===== src/rtl/control_sequencer.sv =====
// Hardwired Moore control unit for the single-bus datapath: fetch in T0-T2,
// three-operand ALU execute in T3-T5, with memory wait, halt and retire counting.
//
// state | meaning
// IDLE  | waiting for start
// T0    | PC to MAR, PC+1 into Z
// T1    | Z to PC, memory read (held until mem ready)
// T2    | MDR to IR
// T3    | decode; Rb into Y for ALU ops
// T4    | Rc op Y into Z
// T5    | Z into Ra, retire
// HALT  | stopped until reset
module control_sequencer #(
  parameter int          CNT_W    = 16,
  parameter logic [4:0]  OPC_ADD  = 5'b00011,
  parameter logic [4:0]  OPC_SUB  = 5'b00100,
  parameter logic [4:0]  OPC_AND  = 5'b01001,
  parameter logic [4:0]  OPC_OR   = 5'b01010,
  parameter logic [4:0]  OPC_NOP  = 5'b11011,
  parameter logic [4:0]  OPC_HALT = 5'b11100
) (
  input  logic             i_clk,
  input  logic             i_rst_n,
  input  logic             i_start,
  input  logic             i_mem_ready,
  input  logic [31:0]      i_ir,
  output logic             o_pcout,
  output logic             o_zlowout,
  output logic             o_mdrout,
  output logic             o_rout,
  output logic             o_marin,
  output logic             o_pcin,
  output logic             o_mdrin,
  output logic             o_irin,
  output logic             o_yin,
  output logic             o_zin,
  output logic             o_rin,
  output logic             o_incpc,
  output logic             o_read,
  output logic             o_add,
  output logic             o_sub,
  output logic             o_and,
  output logic             o_or,
  output logic [3:0]       o_rsel,
  output logic [3:0]       o_present_state,
  output logic             o_illegal,
  output logic             o_halted,
  output logic [CNT_W-1:0] o_instr_count
);

  typedef enum logic [3:0] {
    S_IDLE = 4'd0,
    S_T0   = 4'd1,
    S_T1   = 4'd2,
    S_T2   = 4'd3,
    S_T3   = 4'd4,
    S_T4   = 4'd5,
    S_T5   = 4'd6,
    S_HALT = 4'd7
  } state_t;

  state_t           r_state;
  logic [CNT_W-1:0] r_instr_count;

  logic [4:0] w_opc;
  logic [3:0] w_ra, w_rb, w_rc;
  logic       w_is_add, w_is_sub, w_is_and, w_is_or, w_is_alu;
  logic       w_is_nop, w_is_halt;
  logic       w_unused_ir;

  assign w_opc       = i_ir[31:27];
  assign w_ra        = i_ir[26:23];
  assign w_rb        = i_ir[22:19];
  assign w_rc        = i_ir[18:15];
  assign w_unused_ir = ^i_ir[14:0];

  assign w_is_add  = (w_opc == OPC_ADD);
  assign w_is_sub  = (w_opc == OPC_SUB);
  assign w_is_and  = (w_opc == OPC_AND);
  assign w_is_or   = (w_opc == OPC_OR);
  assign w_is_alu  = w_is_add | w_is_sub | w_is_and | w_is_or;
  assign w_is_nop  = (w_opc == OPC_NOP);
  assign w_is_halt = (w_opc == OPC_HALT);

  always_ff @(posedge i_clk or negedge i_rst_n) begin
    if (!i_rst_n) begin
      r_state       <= S_IDLE;
      r_instr_count <= '0;
    end else begin
      case (r_state)
        S_IDLE: if (i_start) r_state <= S_T0;
        S_T0:   r_state <= S_T1;
        S_T1:   if (i_mem_ready) r_state <= S_T2;
        S_T2:   r_state <= S_T3;
        S_T3: begin
          if (w_is_alu) begin
            r_state <= S_T4;
          end else if (w_is_nop) begin
            r_instr_count <= r_instr_count + CNT_W'(1);
            r_state       <= S_T0;
          end else if (w_is_halt) begin
            r_instr_count <= r_instr_count + CNT_W'(1);
            r_state       <= S_HALT;
          end else begin
            r_state <= S_T0;
          end
        end
        S_T4:   r_state <= S_T5;
        S_T5: begin
          r_instr_count <= r_instr_count + CNT_W'(1);
          r_state       <= S_T0;
        end
        S_HALT: r_state <= S_HALT;
        default: r_state <= S_IDLE;
      endcase
    end
  end

  // IR is only loaded at the end of T2, so T3-T5 strobes decode it combinationally.
  always_comb begin
    o_pcout   = 1'b0;
    o_zlowout = 1'b0;
    o_mdrout  = 1'b0;
    o_rout    = 1'b0;
    o_marin   = 1'b0;
    o_pcin    = 1'b0;
    o_mdrin   = 1'b0;
    o_irin    = 1'b0;
    o_yin     = 1'b0;
    o_zin     = 1'b0;
    o_rin     = 1'b0;
    o_incpc   = 1'b0;
    o_read    = 1'b0;
    o_add     = 1'b0;
    o_sub     = 1'b0;
    o_and     = 1'b0;
    o_or      = 1'b0;
    o_rsel    = 4'd0;
    o_illegal = 1'b0;
    o_halted  = 1'b0;
    case (r_state)
      S_T0: begin
        o_pcout = 1'b1;
        o_marin = 1'b1;
        o_incpc = 1'b1;
        o_zin   = 1'b1;
      end
      S_T1: begin
        o_zlowout = 1'b1;
        o_pcin    = 1'b1;
        o_read    = 1'b1;
        o_mdrin   = 1'b1;
      end
      S_T2: begin
        o_mdrout = 1'b1;
        o_irin   = 1'b1;
      end
      S_T3: begin
        if (w_is_alu) begin
          o_rout = 1'b1;
          o_yin  = 1'b1;
          o_rsel = w_rb;
        end else if (!w_is_nop && !w_is_halt) begin
          o_illegal = 1'b1;
        end
      end
      S_T4: begin
        o_rout = 1'b1;
        o_zin  = 1'b1;
        o_rsel = w_rc;
        o_add  = w_is_add;
        o_sub  = w_is_sub;
        o_and  = w_is_and;
        o_or   = w_is_or;
      end
      S_T5: begin
        o_zlowout = 1'b1;
        o_rin     = 1'b1;
        o_rsel    = w_ra;
      end
      S_HALT: o_halted = 1'b1;
      default: ;
    endcase
  end

  assign o_present_state = r_state;
  assign o_instr_count   = r_instr_count;

endmodule

===== config.mk =====
export PLATFORM = asap7
export DESIGN_NAME = control_sequencer
export DESIGN_NICKNAME = d
export VERILOG_FILES = /design/src/rtl/control_sequencer.sv
export SDC_FILE = /design/constraint.sdc
export NUM_CORES = 1
export LEC_CHECK = 0
export BUFFER_PORTS_ARGS = -buffer_cell BUFx2_ASAP7_75t_R
export CAP_MARGIN = 40
export CELL_PAD_IN_SITES_DETAIL_PLACEMENT = 1
export CELL_PAD_IN_SITES_GLOBAL_PLACEMENT = 1
export CORE_ASPECT_RATIO = 1.2
export CORE_MARGIN = 1
export CORE_UTILIZATION = 30
export CORNER = BC
export CTS_CLUSTER_DIAMETER = 10
export DETAILED_ROUTE_END_ITERATION = 16
export PLACE_DENSITY_LB_ADDON = 0.12
export SLEW_MARGIN = 25
export SYNTH_ARGS = -nofsm -noshare
export SYNTH_HDL_FRONTEND = slang
export SYNTH_SLANG_ARGS = --single-unit

===== constraint.sdc =====
# times in ps, capacitances in fF
create_clock -name i_clk -period 330 [get_ports i_clk]
set_input_delay 99 -clock i_clk [delete_from_list [all_inputs] [get_ports i_clk]]
set_output_delay 99 -clock i_clk [all_outputs]
set_load 2 [all_outputs]

**Yosys cells after proc, flatten, opt, wreduce, memory -nomap -nowiden**

Index checks and enable logic that the tools add are counted.

- Bits in registers: 20
- Output and inout port bits: 43
- Logic and storage cells: 61

- Add/sub/neg operators: 1
- Equality and inequality tests: 17
- Multiplexer cells: 29
- Bitwise logic cells: 3
- Reductions and logical operators: 9

Operators with widths:

| kind | count |
|---|---|
| 16-bit two-way mux | 3 |
| 16-bit case mux with 2 select lines | 1 |
| 4-bit case mux with 8 select lines | 1 |
| 16-bit by 1-bit adder with 16-bit output (second input constant) | 1 |
| 4-bit by 3-bit == test with 1-bit output (second input constant) | 4 |
| 1-bit two-way mux | 16 |
| 4-bit two-way mux | 3 |
| 4-bit case mux with 3 select lines | 1 |
| 5-bit by 4-bit == test with 1-bit output (second input constant) | 2 |
| 5-bit == test (second input constant) | 2 |
| 3-bit two-way mux | 3 |
| 4-bit by 2-bit == test with 1-bit output (second input constant) | 2 |
| 2-bit != test (second input constant) | 3 |
| 5-bit by 2-bit == test with 1-bit output (second input constant) | 1 |
| 5-bit by 3-bit == test with 1-bit output (second input constant) | 1 |
| 4-bit by 1-bit == test with 1-bit output (second input constant) | 1 |
| 4-bit zero test | 1 |
| 2-bit OR reduction | 2 |
| 3-bit != test (second input constant) | 1 |
| 1-bit bitwise OR | 3 |
| 3-bit AND reduction | 1 |
| 1-bit zero test | 2 |
| 1-bit case mux with 2 select lines | 1 |
| 2-bit AND reduction | 1 |
| 2 further kinds | 2 |

**Logic depth before layout (Yosys ltp)**

Gate-level depths: netlist of the first run.

- Depth in word-level cells: 6
- Gate-level depth with buffers: 6
- Gate-level depth less buffers: 5

**Worst setup path before layout of the first run**

Ideal clock, no wire load.

- Kind: input-to-output
- Start point: in i_ir[28]
- End point: out o_rsel[0]
- Arrival: 214.7 ps
- Path slack: 16.3 ps
- Cell stages on the path: 5
- Path buffers: 1
- Cells stage by stage: XOR2x2 > OA211x2 > OA211x2 > BUFx2 > AO222x2

- Cells in the longest elaborated chain, start to end: 6
- Elaborated cells on any way between the ends: 9
- Classes of those cells: 4 x eq/ne; 2 x mux; 3 x bitwise

RTL lines:

| element | line | source |
|---|---|---|
| from (decl) | 26 | `input logic [31:0] i_ir,` |
| 5-bit by 2-bit == test with 1-bit output / 5-bit by 3-bit == test with 1-bit output (equally long branches) | 77, 78 |  |
| 1-bit bitwise OR (2 in series) | 81 | `assign w_is_alu = w_is_add \| w_is_sub \| w_is_and \| w_is_or;` |
| 1-bit bitwise OR (*) | 81 |  |
| 4-bit two-way mux (*) | 159 | `if (w_is_alu) begin` |
| 4-bit case mux with 3 select lines (*) | 141 | `case (r_state)` |
| to (decl) | 44 | `output logic [3:0] o_rsel,` |

Mark *: on every way between the ends. The rest lies on a longest branch, timed or not.

**Worst setup path in the final report of the first run**

- Start point: in i_ir[28]
- End point: out o_rsel[3]

Same word-level chain as after synthesis.

==> impl_results.md, run 1 <==
* Reg2Reg Depth at 5
* Cell depth of the worst setup path at 6
* Skew-Pair Late Insertion Delay at roughly 34 ps
* Routed wire length per instance at 1.63 um
* Crit Path Max Fanout at 6
* Cell count after synthesis at 140
* CTS Buf Count at 3
* Most Frequent Cell on Critical Path: OA211x2
* Endpoints failing hold at 0
* R2r startpoint: o_instr_count[1]
* Clock Pin Slew Worst Setup and Hold Paths at 24 ps
* Post-Route WL at 465 um
* Initial Util at 0.313
* CP top delay family: compound AO/OA/AOI/OAI gates
* GRT M2 Usage at 0.109
* Setup Crit Path Kind: input port to output pin
* GR Util M4 at 0.0279
* Final setup viols at 0
* Hold endpoint: o_instr_count[15]
* Async set-reset flop share out of synthesis at 1.00
* Hold Startpoint: o_instr_count[15]
* Yosys top cell by area: DFFASRHQNx1
* Initial DRC count at 40
* Port bufs at 62
* Die width at 9.20 um
* Count of pins over their slew limit at 0
* Pleak at 0.0151 uW
* HPWL after detailed placement at 378 um
* Fill cells at approximately 420
* Sequential element share of the synthesized area at 0.386
* Vias in the first global route at about 1600
* H-Tree Depth at 1
* Site Rows at 31
* Slew margin rel. at 0.793
* Yosys top cell area share at 0.386
* Nets at 260
* Simple-gate share of the synthesized area at 0.242
* Seq cells post-synth at 19
* Die Y at 10.6 um
* Top post-synthesis cells by count: INVx1 (27), DFFASRHQNx1 (19), AND3x1 (10), BUFx2 (10)
* Xor and xnor fraction of the mapped netlist area at 0.106
* I/O pins at 79
* Post-route insts no fill at 285
* Dpl cells at 278
* Syn. warnings at 1
* Slowest stage delay, CP at 31 ps
* CTS Sinks at 19
* Area contributors post-synth: DFFASRHQNx1 (39%), INVx1 (6.3%), XNOR2x2 (6.0%)
* Share of cells above drive strength 1 at 0.498
* Most common cell in the netlist: INVx1
* Drt pass-1 iters at 4
* Required time of the critical path at 231 ps
* Mean Syn Cell Area at roughly 0.13 sq um
* Worst path bufs/invs at 2
* Fmax achieved at around 3000 MHz
* Total GRT Usage at 0.0576
* DR DRC count at 0
* Place WS at -6.15 ps
* Area delta synth->final at 42.1%
* Routed Antenna Nets at 0
* Tightest Pin Transition at 66.2 ps
* Max Buffers Root-to-Sink at 2
* Vias at 1545
* Worst clock skew at 3.75 ps
* Die footprint at 97.8 sq um
* Most Used Layer, Global Route: M3
* Fin Setup TNS at 0 ps
* Final period util at 0.992
* Cell Pwr Density at 16800 mW/mm^2
* RR Endpoint: o_instr_count[15]
* Post-synth cell types at 31
* Cts hold-fix bufs at 0
* Grt M3 use at 0.124
* Fin worst setup slack at 2.67 ps
* Largest net degree at the start of global routing at 20
* Global-route wire length before repair at 742 um
* Hold path depth at 2
* HP Class: register to register
* Minimum clock period after layout at about 330 ps
* Final GP Congestion at 0.551
* Adder and majority gate portion of the synthesized area at 0
* Peak supply drop at 0.00247 V
* Critical path endpoint category: output pin
* CTS tree: built
* Post-Syn Area at 18.6 sq um
* CP arrival at approximately 230 ps
* GR Overflow Total at 0
* Critical path launch point type: input port
* Ys flop type: DFFASRHQNx1
* Status: complete, no violations
* Max-cap viol count at 0
* R2r setup slk at 110 ps
* Crit-path cells: BUFx6f, XOR2x2, OA211x2, OA211x2, AO222x2, BUFx3
* Compound-Gate Fraction of Synth Area at 0.146
* Largest family of logic cells by synthesized area: simple AND/OR/NAND/NOR gates
* N_diodes at 0
* Clk Tree Root Cell: BUFx2
* Mean number of vias per cell at 5.42
* CORE AREA at 59.7 sq um
* CP max-delay cell: AO222x2
==> state kept, by name, indices dropped and copies added (netlist names) <==
signal / cells
o_instr_count: 16
o_present_state: 3
==> worst max path at each step <==
stage	start	end
after global placement	i_ir[27]	o_rsel[0]
after floorplan	i_ir[28]	o_rsel[0]
after CTS	i_ir[28]	o_rsel[3]
after detailed placement	i_ir[27]	o_rsel[0]
final	i_ir[28]	o_rsel[3]
after global routing	i_ir[28]	o_rsel[3]
==> cells by family after synthesis <==
group / Yosys count
simple gates: 47
buf+inv: 40
compound gates: 20
flops: 19
xor+xnor: 12
other cells: 2
==> area by class of cell <==
| cell class | instances | area [sq um] | share of cell area |
|---|---|---|---|
| Multi-Input combinational cell | 79 | 9.21 | 0.348 |
| Sequential cell | 19 | 7.20 | 0.272 |
| Timing Repair Buffer | 72 | 5.64 | 0.213 |
| Tap cell | 62 | 1.81 | 0.0682 |
| Inverter | 29 | 1.31 | 0.0495 |
| Tie cell | 20 | 0.875 | 0.0330 |
| Clock buffer | 4 | 0.452 | 0.0171 |
==> per-stage QoR <==
step / area [sq um] / hold slack [ps] / utilization / total power (uW)
global placement: 25.5 / 41.9 / 0.428 / 377
detailed placement: 25.5 / 42.2 / 0.428 / 380
floorplan: 19.4 / 45.2 / - / 314
CTS: 26.2 / 42.6 / 0.440 / 442
finish: 26.5 / 42.0 / 0.444 / 446
global route: 26.5 / 43.6 / 0.444 / 464
==> cells in the final DEF, fill, tap and decap left out, drive strengths merged <==
master / n
AND2: 7
AND3: 10
AND4: 3
AO21: 2
AO22: 1
AO222: 4
AO31: 2
AOI21: 1
BUF: 76
DFFASRHQN: 19
INV: 29
NAND2: 4
NOR2: 1
NOR3: 1
OA21: 2
OA211: 3
OAI21: 5
OR2: 4
OR3: 7
OR4: 7
OR5: 3
TIEHI: 19
TIELO: 1
XNOR2: 11
XOR2: 1
==> layer usage <==
| layer | routed length (um) | share of wire |
|---|---|---|
| M2 | 164 | 0.35 |
| M3 | 235 | 0.51 |
| M4 | 45 | 0.097 |
| M5 | 19 | 0.041 |
| M6 | 0 | 0 |
| M7 | 0 | 0 |
==> worst register-to-register path: stages (launching register included) <==
cell	delay, ps
DFFASRHQNx1	60
OR5x1	40
OR5x1	36
AO31x2	25
OR4x1	35
XNOR2x1	10
==> report_power, final <==
| part | total (uW) | leakage, uW | switching [uW] | internal [uW] |
|---|---|---|---|---|
| Clock | 60.8 | 0.000359 | 28.0 | 32.8 |
| Combinational | 246 | 0.0125 | 120 | 126 |
| Sequential | 139 | 0.00226 | 32.5 | 107 |
| Total | 446 | 0.0151 | 180 | 266 |
==> timing repair <==
action / in CTS / in global routing
setup endpoints to repair: 4 / 6
pin swaps: 4 / 5
setup buffers: 1 / 2
gates resized for setup: 9 / 4
No activity file was read; power rests on OpenSTA's default activity.
==> run 2, diff against run 1 <==
==> constraint.sdc (replaced) <==
# times in ps, capacitances in fF
create_clock -name i_clk -period 330 [get_ports i_clk]
set_input_delay 16.5 -clock i_clk [delete_from_list [all_inputs] [get_ports i_clk]]
set_output_delay 16.5 -clock i_clk [all_outputs]
set_load 2 [all_outputs]
==> run 2 against run 1 <==
Effect of this change:
- wire length shrank 1.1%
- sequential share of layout area grew 1.2 points
- hold slack lost 36 ps
- power shrank 7.2%
- via count shrank 0.19%
- clock power shrank 30%
- flip-flop and latch count is the same
- first-iteration DRC count shrank 65%
- utilization shrank 1.8 points
- clock skew shrank 0.63 ps
- sequential power grew 5%
- highest routed layer unchanged
==> impl_results.md, run 2 (synthesis results as in run 1) <==
* Status: complete, no violations
* Worst clock skew at 3.13 ps
* Register area at 7.20 sq um
* R2r setup slk at 109 ps
* DRT M2 WL at 155 um
* Drt pass-1 iters at 2
* Site Rows at 31
* CP max-delay cell: DFFASRHQNx1
* Endpoints failing hold at 0
* Slowest stage delay, CP at 66 ps
* Final period util at 0.730
* Dpl cells at 271
* Global-route wire length before repair at 731 um
* Unrepaired setup endpoints after global routing: false
* Peak supply drop at 0.00284 V
* GR Overflow Total at 0
* Mean number of vias per cell at 5.55
* Hold path depth at 3
* Setup repair bufs after CTS at 0
* Share of cells above drive strength 1 at 0.477
* HPWL after detailed placement at 392 um
* Post-route insts no fill at 278
* CP arrival at 224 ps
* Max Buffers Root-to-Sink at 2
* Post-Route WL at 460 um
* Crit-path cells: INVx2, AND3x1, OA211x2, AO222x2, BUFx2
* Required time of the critical path at 314 ps
* Final setup viols at 0
* Fmax achieved at between 4000 and 5000 MHz
* DR DRC count at 0
* Reg2Reg Depth at 5
* CTS tree: built
* Hold endpoint: o_present_state[0]
* CORE AREA at 59.7 sq um
* Port bufs at 62
* RR Endpoint: o_instr_count[12]
* Most frequent cells in the layout: BUFx2 (69), INVx1 (27), DFFASRHQNx1 (19), TIEHIx1 (19), AND3x1 (10)
* Cell Pwr Density at 16300 mW/mm^2
* Pleak at around 0.014 uW
* Initial Util at 0.313
* Clock Pin Slew Worst Setup and Hold Paths at approximately 24 ps
* CTS Buf Count at 3
* Initial DRC count at 14
* Skew-Pair Late Insertion Delay at 33 ps
* Most common cell after layout, fill and taps aside: BUFx2
* Worst path bufs/invs at 2
* CP top delay family: compound AO/OA/AOI/OAI gates
* Routed wl M3 at between 200 and 250 um
* Slew margin rel. at 0.786
* N_diodes at 0
* Critical path endpoint category: output pin
* Place WS at 114 ps
* Die footprint at 97.8 sq um
* Nets at roughly 250
* Crit Path Max Fanout at 8
* R2r startpoint: o_instr_count[0]
* Vias in the first global route at 1603
* Die width at 9.20 um
* Setup Crit Path Kind: register to output pin
* Largest net degree at the start of global routing at 19
* H-Tree Depth at 1
* Vias at ~1500
* M4 routed WL at 46 um
* I/O pins at 79
* Multi-input gate area at between 9 and 10 sq um
* Total GRT Usage at 0.0579
* CTS Sinks at 19
* Cell depth of the worst setup path at 5
* Max-cap viol count at 0
* Count of pins over their slew limit at 0
* Max reg flops at 16
* Final Core Density at 0.426
* Routed Antenna Nets at 0
* Critical path launch point type: register
* HP Class: input port to register
* Final GP Congestion at 0.556
* Tightest Pin Transition at 68.6 ps
* Hold Startpoint: i_mem_ready
* Routed wire length per instance at 1.65 um
* WHS at roughly 6 ps
* Area delta synth->final at 36.4%
* Minimum clock period after layout at 241 ps
* Fin Setup TNS at 0 ps
* Fin worst setup slack at approximately 90 ps
* Clk Tree Root Cell: BUFx2
* Die Y at roughly 11 um
* Fill cells at around 420
[run 2: metrics by stage]
stage	area, sq um	total power, uW
6_report	25.4	414
5_1_grt	25.4	432
4_1_cts	25.4	419
3_5_place_dp	24.9	377
3_3_place_gp	24.9	372
2_1_floorplan	19.4	314
[run 2: routing by layer]
metal | global-route usage | vias up | part of all wire
M1 | - | 590 | -
M7 | 0 | - | 0
M6 | 0 | 0 | 0
M3 | 0.128 | 92 | 0.51
M5 | 0.0224 | 0 | 0.050
M4 | 0.0283 | 27 | 0.10
M2 | 0.102 | 833 | 0.34
[run 2: what timing repair did]
item | in CTS | in global routing
hold buffers | 3 | 0
resized for setup | 0 | 0
endpoints found under the hold margin | 19 | 0
[run 2: worst max-delay path by stage]
stage / from / to / slack [ps]
final: o_present_state[2] / o_rsel[0] / 89
after detailed placement: o_instr_count[1] / o_instr_count[15] / 114
after global routing: o_present_state[0] / o_and / 79
after CTS: o_present_state[0] / o_and / 89
after floorplan: o_instr_count[1] / o_instr_count[12] / 128
after global placement: o_instr_count[1] / o_instr_count[15] / 117
[run 2: power by group]
part           internal, uW  switching (uW)  total, uW
logic                   115             111        226
clock network          16.2            26.2       42.5
registers               107            38.9        146
[run 2: worst reg2reg max path: stages, from the launching register on]
cell and delay (ps):
DFFASRHQNx1 59, OR5x1 41, OR5x1 37, AO31x2 26
OR4x1 34, XNOR2x1 11
[run 2: final cells by class]
type	instances	share of cell area
tap	62	0.0711
sequential	19	0.283
timing repair buffer	65	0.186
tie	20	0.0344
inverter	29	0.0510
multi-input combinational	79	0.362
clock buffer	4	0.0115
==> run 3, diff against run 2 <==
ABC_AREA = 1   (was default)
clock period = 195 ps   (was 330 ps; I/O delays follow)
==> run 3 against run 2 <==
Effect of this change:
- clock power is 76% higher
- clock skew is 0.26 ps lower
- design area is 24% higher
- global-route usage is 0.32 points lower
- synthesized cell count is 26% higher
- via count is 13% higher
- first-iteration DRC count grew to 2.9 times the previous value
- critical endpoint unchanged
- largest power group unchanged
==> impl_results.md, run 3 <==
* Slowest stage delay, CP at about 54 ps
* Cell count after synthesis at 177
* Setup Crit Path Kind: register to output pin
* Vias at 1746
* Compound-Gate Fraction of Synth Area at 0.141
* Xor and xnor fraction of the mapped netlist area at 0.0808
* Max Buffers Root-to-Sink at 2
* Area delta synth->final at 42.4%
* Design area at ~32 sq um
* Initial Util at 0.311
* Most frequent cells in the layout: BUFx2 (69), INVx1 (29), NOR2x1 (27)
* Mean Syn Cell Area at 0.125 sq um
* R2r startpoint: o_instr_count[2]
* GR Overflow Total at 0
* WHS at approximately 2.7 ps
* CP arrival at 178 ps
* Post-Route WL at between 400 and 500 um
* Simple-gate share of the synthesized area at 0.336
* Reg2Reg Depth at 5
* CTS Sinks at 19
* Worst path bufs/invs at 3
* Routed wire length per instance at 1.42 um
* Adder and majority gate portion of the synthesized area at 0
* Post-synth cell types at 27
* Share of cells above drive strength 1 at 0.446
* Die footprint at 113 sq um
* CORE AREA at 71.4 sq um
* Site Rows at 34
* H-Tree Depth at 1
* Crit-path cells: INVx4, NAND3x2, INVx2, OAI21x1, OAI21x1, BUFx3
* Top post-synthesis cells by count: INVx1 (31), NOR2x1 (28), DFFASRHQNx1 (19), NAND2x1 (18), XOR2x2 (9)
* Port bufs at 62
* Sequential element share of the synthesized area at 0.324
* Peak supply drop at between 0.004 and 0.005 V
* Routed Antenna Nets at 0
* Largest family of logic cells by synthesized area: simple AND/OR/NAND/NOR gates
* Largest net degree at the start of global routing at 20
* Initial DRC count at between 40 and 50
* Vias in the first global route at 1789
* Most Frequent Cell on Critical Path: OAI21x1
* Final setup viols at 0
* Cell depth of the worst setup path at 6
* Mean number of vias per cell at slightly above 5
* Area contributors post-synth: DFFASRHQNx1 (32%), NOR2x1 (11%), NAND2x1 (7.1%)
* Fin Setup TNS at 0 ps
* Max-cap viol count at 0
* CP max-delay cell: DFFASRHQNx1
* Clock Pin Slew Worst Setup and Hold Paths at 25 ps
* Count of pins over their slew limit at 0
* Skew-Pair Late Insertion Delay at 34 ps
* Max reg flops at 16
* Place WS at approximately 7.6 ps
* CTS Buf Count at 3
* Pleak at 0.0176 uW
* Critical path endpoint category: output pin
* Post-DP Area at around 30 sq um
* CP top delay family: flip-flops
* HPWL after detailed placement at just over 400 um
* Die width at 9.85 um
* Drt pass-1 iters at 2
* Worst clock skew at between 2 and 3 ps
* Clk Tree Root Cell: BUFx2
* Total GRT Usage at 0.0546
* CTS tree: built
* I/O pins at 79
* Fmax achieved at roughly 5300 MHz
* Fin worst setup slack at 6.91 ps
* Ys flop type: DFFASRHQNx1
* Syn. warnings at 1
* Yosys top cell by area: DFFASRHQNx1
* Final period util at 0.965
* Global-route wire length before repair at approximately 810 um
* HP Class: input port to asynchronous set/reset pin
* Nets at 315
* Endpoints failing hold at 0
* Fill cells at 528
* Critical path launch point type: register
* Seq cells post-synth at 19
* Final GP Congestion at 0.535
* CP Launch Point: o_present_state[2]
* Final Core Density at 0.443
* Unrepaired setup endpoints after global routing: true
* Slew margin rel. at 0.803
* Crit Path Max Fanout at 7
* Post-Syn Area at 22.2 sq um
* DR DRC count at 0
* Cell Pwr Density at 33300 mW/mm^2
* Required time of the critical path at approximately 190 ps
* Die Y at roughly 11 um
* Most common cell in the netlist: INVx1
* Tightest Pin Transition at 63.2 ps
* Async set-reset flop share out of synthesis at 1.00
* Yosys top cell area share at 0.324
* Status: complete, no violations
* N_diodes at 0
* Minimum clock period after layout at 188 ps
* Most common cell after layout, fill and taps aside: BUFx2
## run 3: cell count changes after synthesis, sizes merged, moves of 5 or more
cell   before  now
NAND2       4   20
XNOR2      11    0
NOR2        1   29
OR4         7    2
INV        29   34
OR3         7    0
XOR2        1   11
AOI22       0    5
NAND3       0    7
AO21        2    8
## run 3: logic make-up after synthesis
group / Yosys count
AOI/OAI and AO/OA: 27
xor gates and xnor gates: 11
buffers and inverters: 44
DFF: 19
other: 2
and+or+nand+nor: 74
## run 3: timing repair
item / 4_1_cts / 5_1_grt
resized for setup: 6 / 3
endpoints found under the hold margin: 20 / 0
setup buffers: 7 / 2
setup endpoints to repair: 10 / 6
hold buffers: 4 / 0
pin swaps: 1 / 2
## run 3: worst paths after layout
check | end | slack, ps
setup / recovery | o_rsel[0] | 7
hold / removal | o_instr_count[11] | 3
setup reg to reg | o_instr_count[12] | 9
hold reg to reg | o_instr_count[10] | 47
max in group asynchronous | o_instr_count[2] | 177
min in group i_clk | o_present_state[0] | 6
## run 3: power breakdown
part           leakage [uW]  internal [uW]  switching (uW)
Combinational        0.0152            360             382
Clock              0.000174           27.5            47.1
Sequential          0.00220            200            36.7
## run 3: layout make-up
cell class / count / area [sq um] / share of cell area
Clock buffer: 4 / 0.292 / 0.00922
Timing Repair Buffer: 89 / 7.01 / 0.222
Inverter: 34 / 1.63 / 0.0516
Tie cell: 20 / 0.875 / 0.0277
Sequential cell: 19 / 7.20 / 0.228
Tap cell: 68 / 1.98 / 0.0627
Multi-Input combinational cell: 112 / 12.6 / 0.399
## run 3: worst min-delay path, stage by stage
cell and delay, ps:
BUFx2 10, BUFx2 11, BUFx2 33
## run 3: through the flow
step                power, uW  cells
floorplan                 727    195
global placement          918    330
detailed placement        920    330
CTS                      1050    344
global route             1100    346
finish                   1050    346
## run 3: layer usage
metal  vias to the layer above  wire length, um  GRT usage  part of all wire
M5                           0               24     0.0252             0.049
M3                          89              239      0.113              0.49
M2                         914              175      0.102              0.36
M6                           0                0          0                 0
M4                          28               51     0.0269              0.10
M7                           -                0          0                 0
M1                         715                -          -                 -
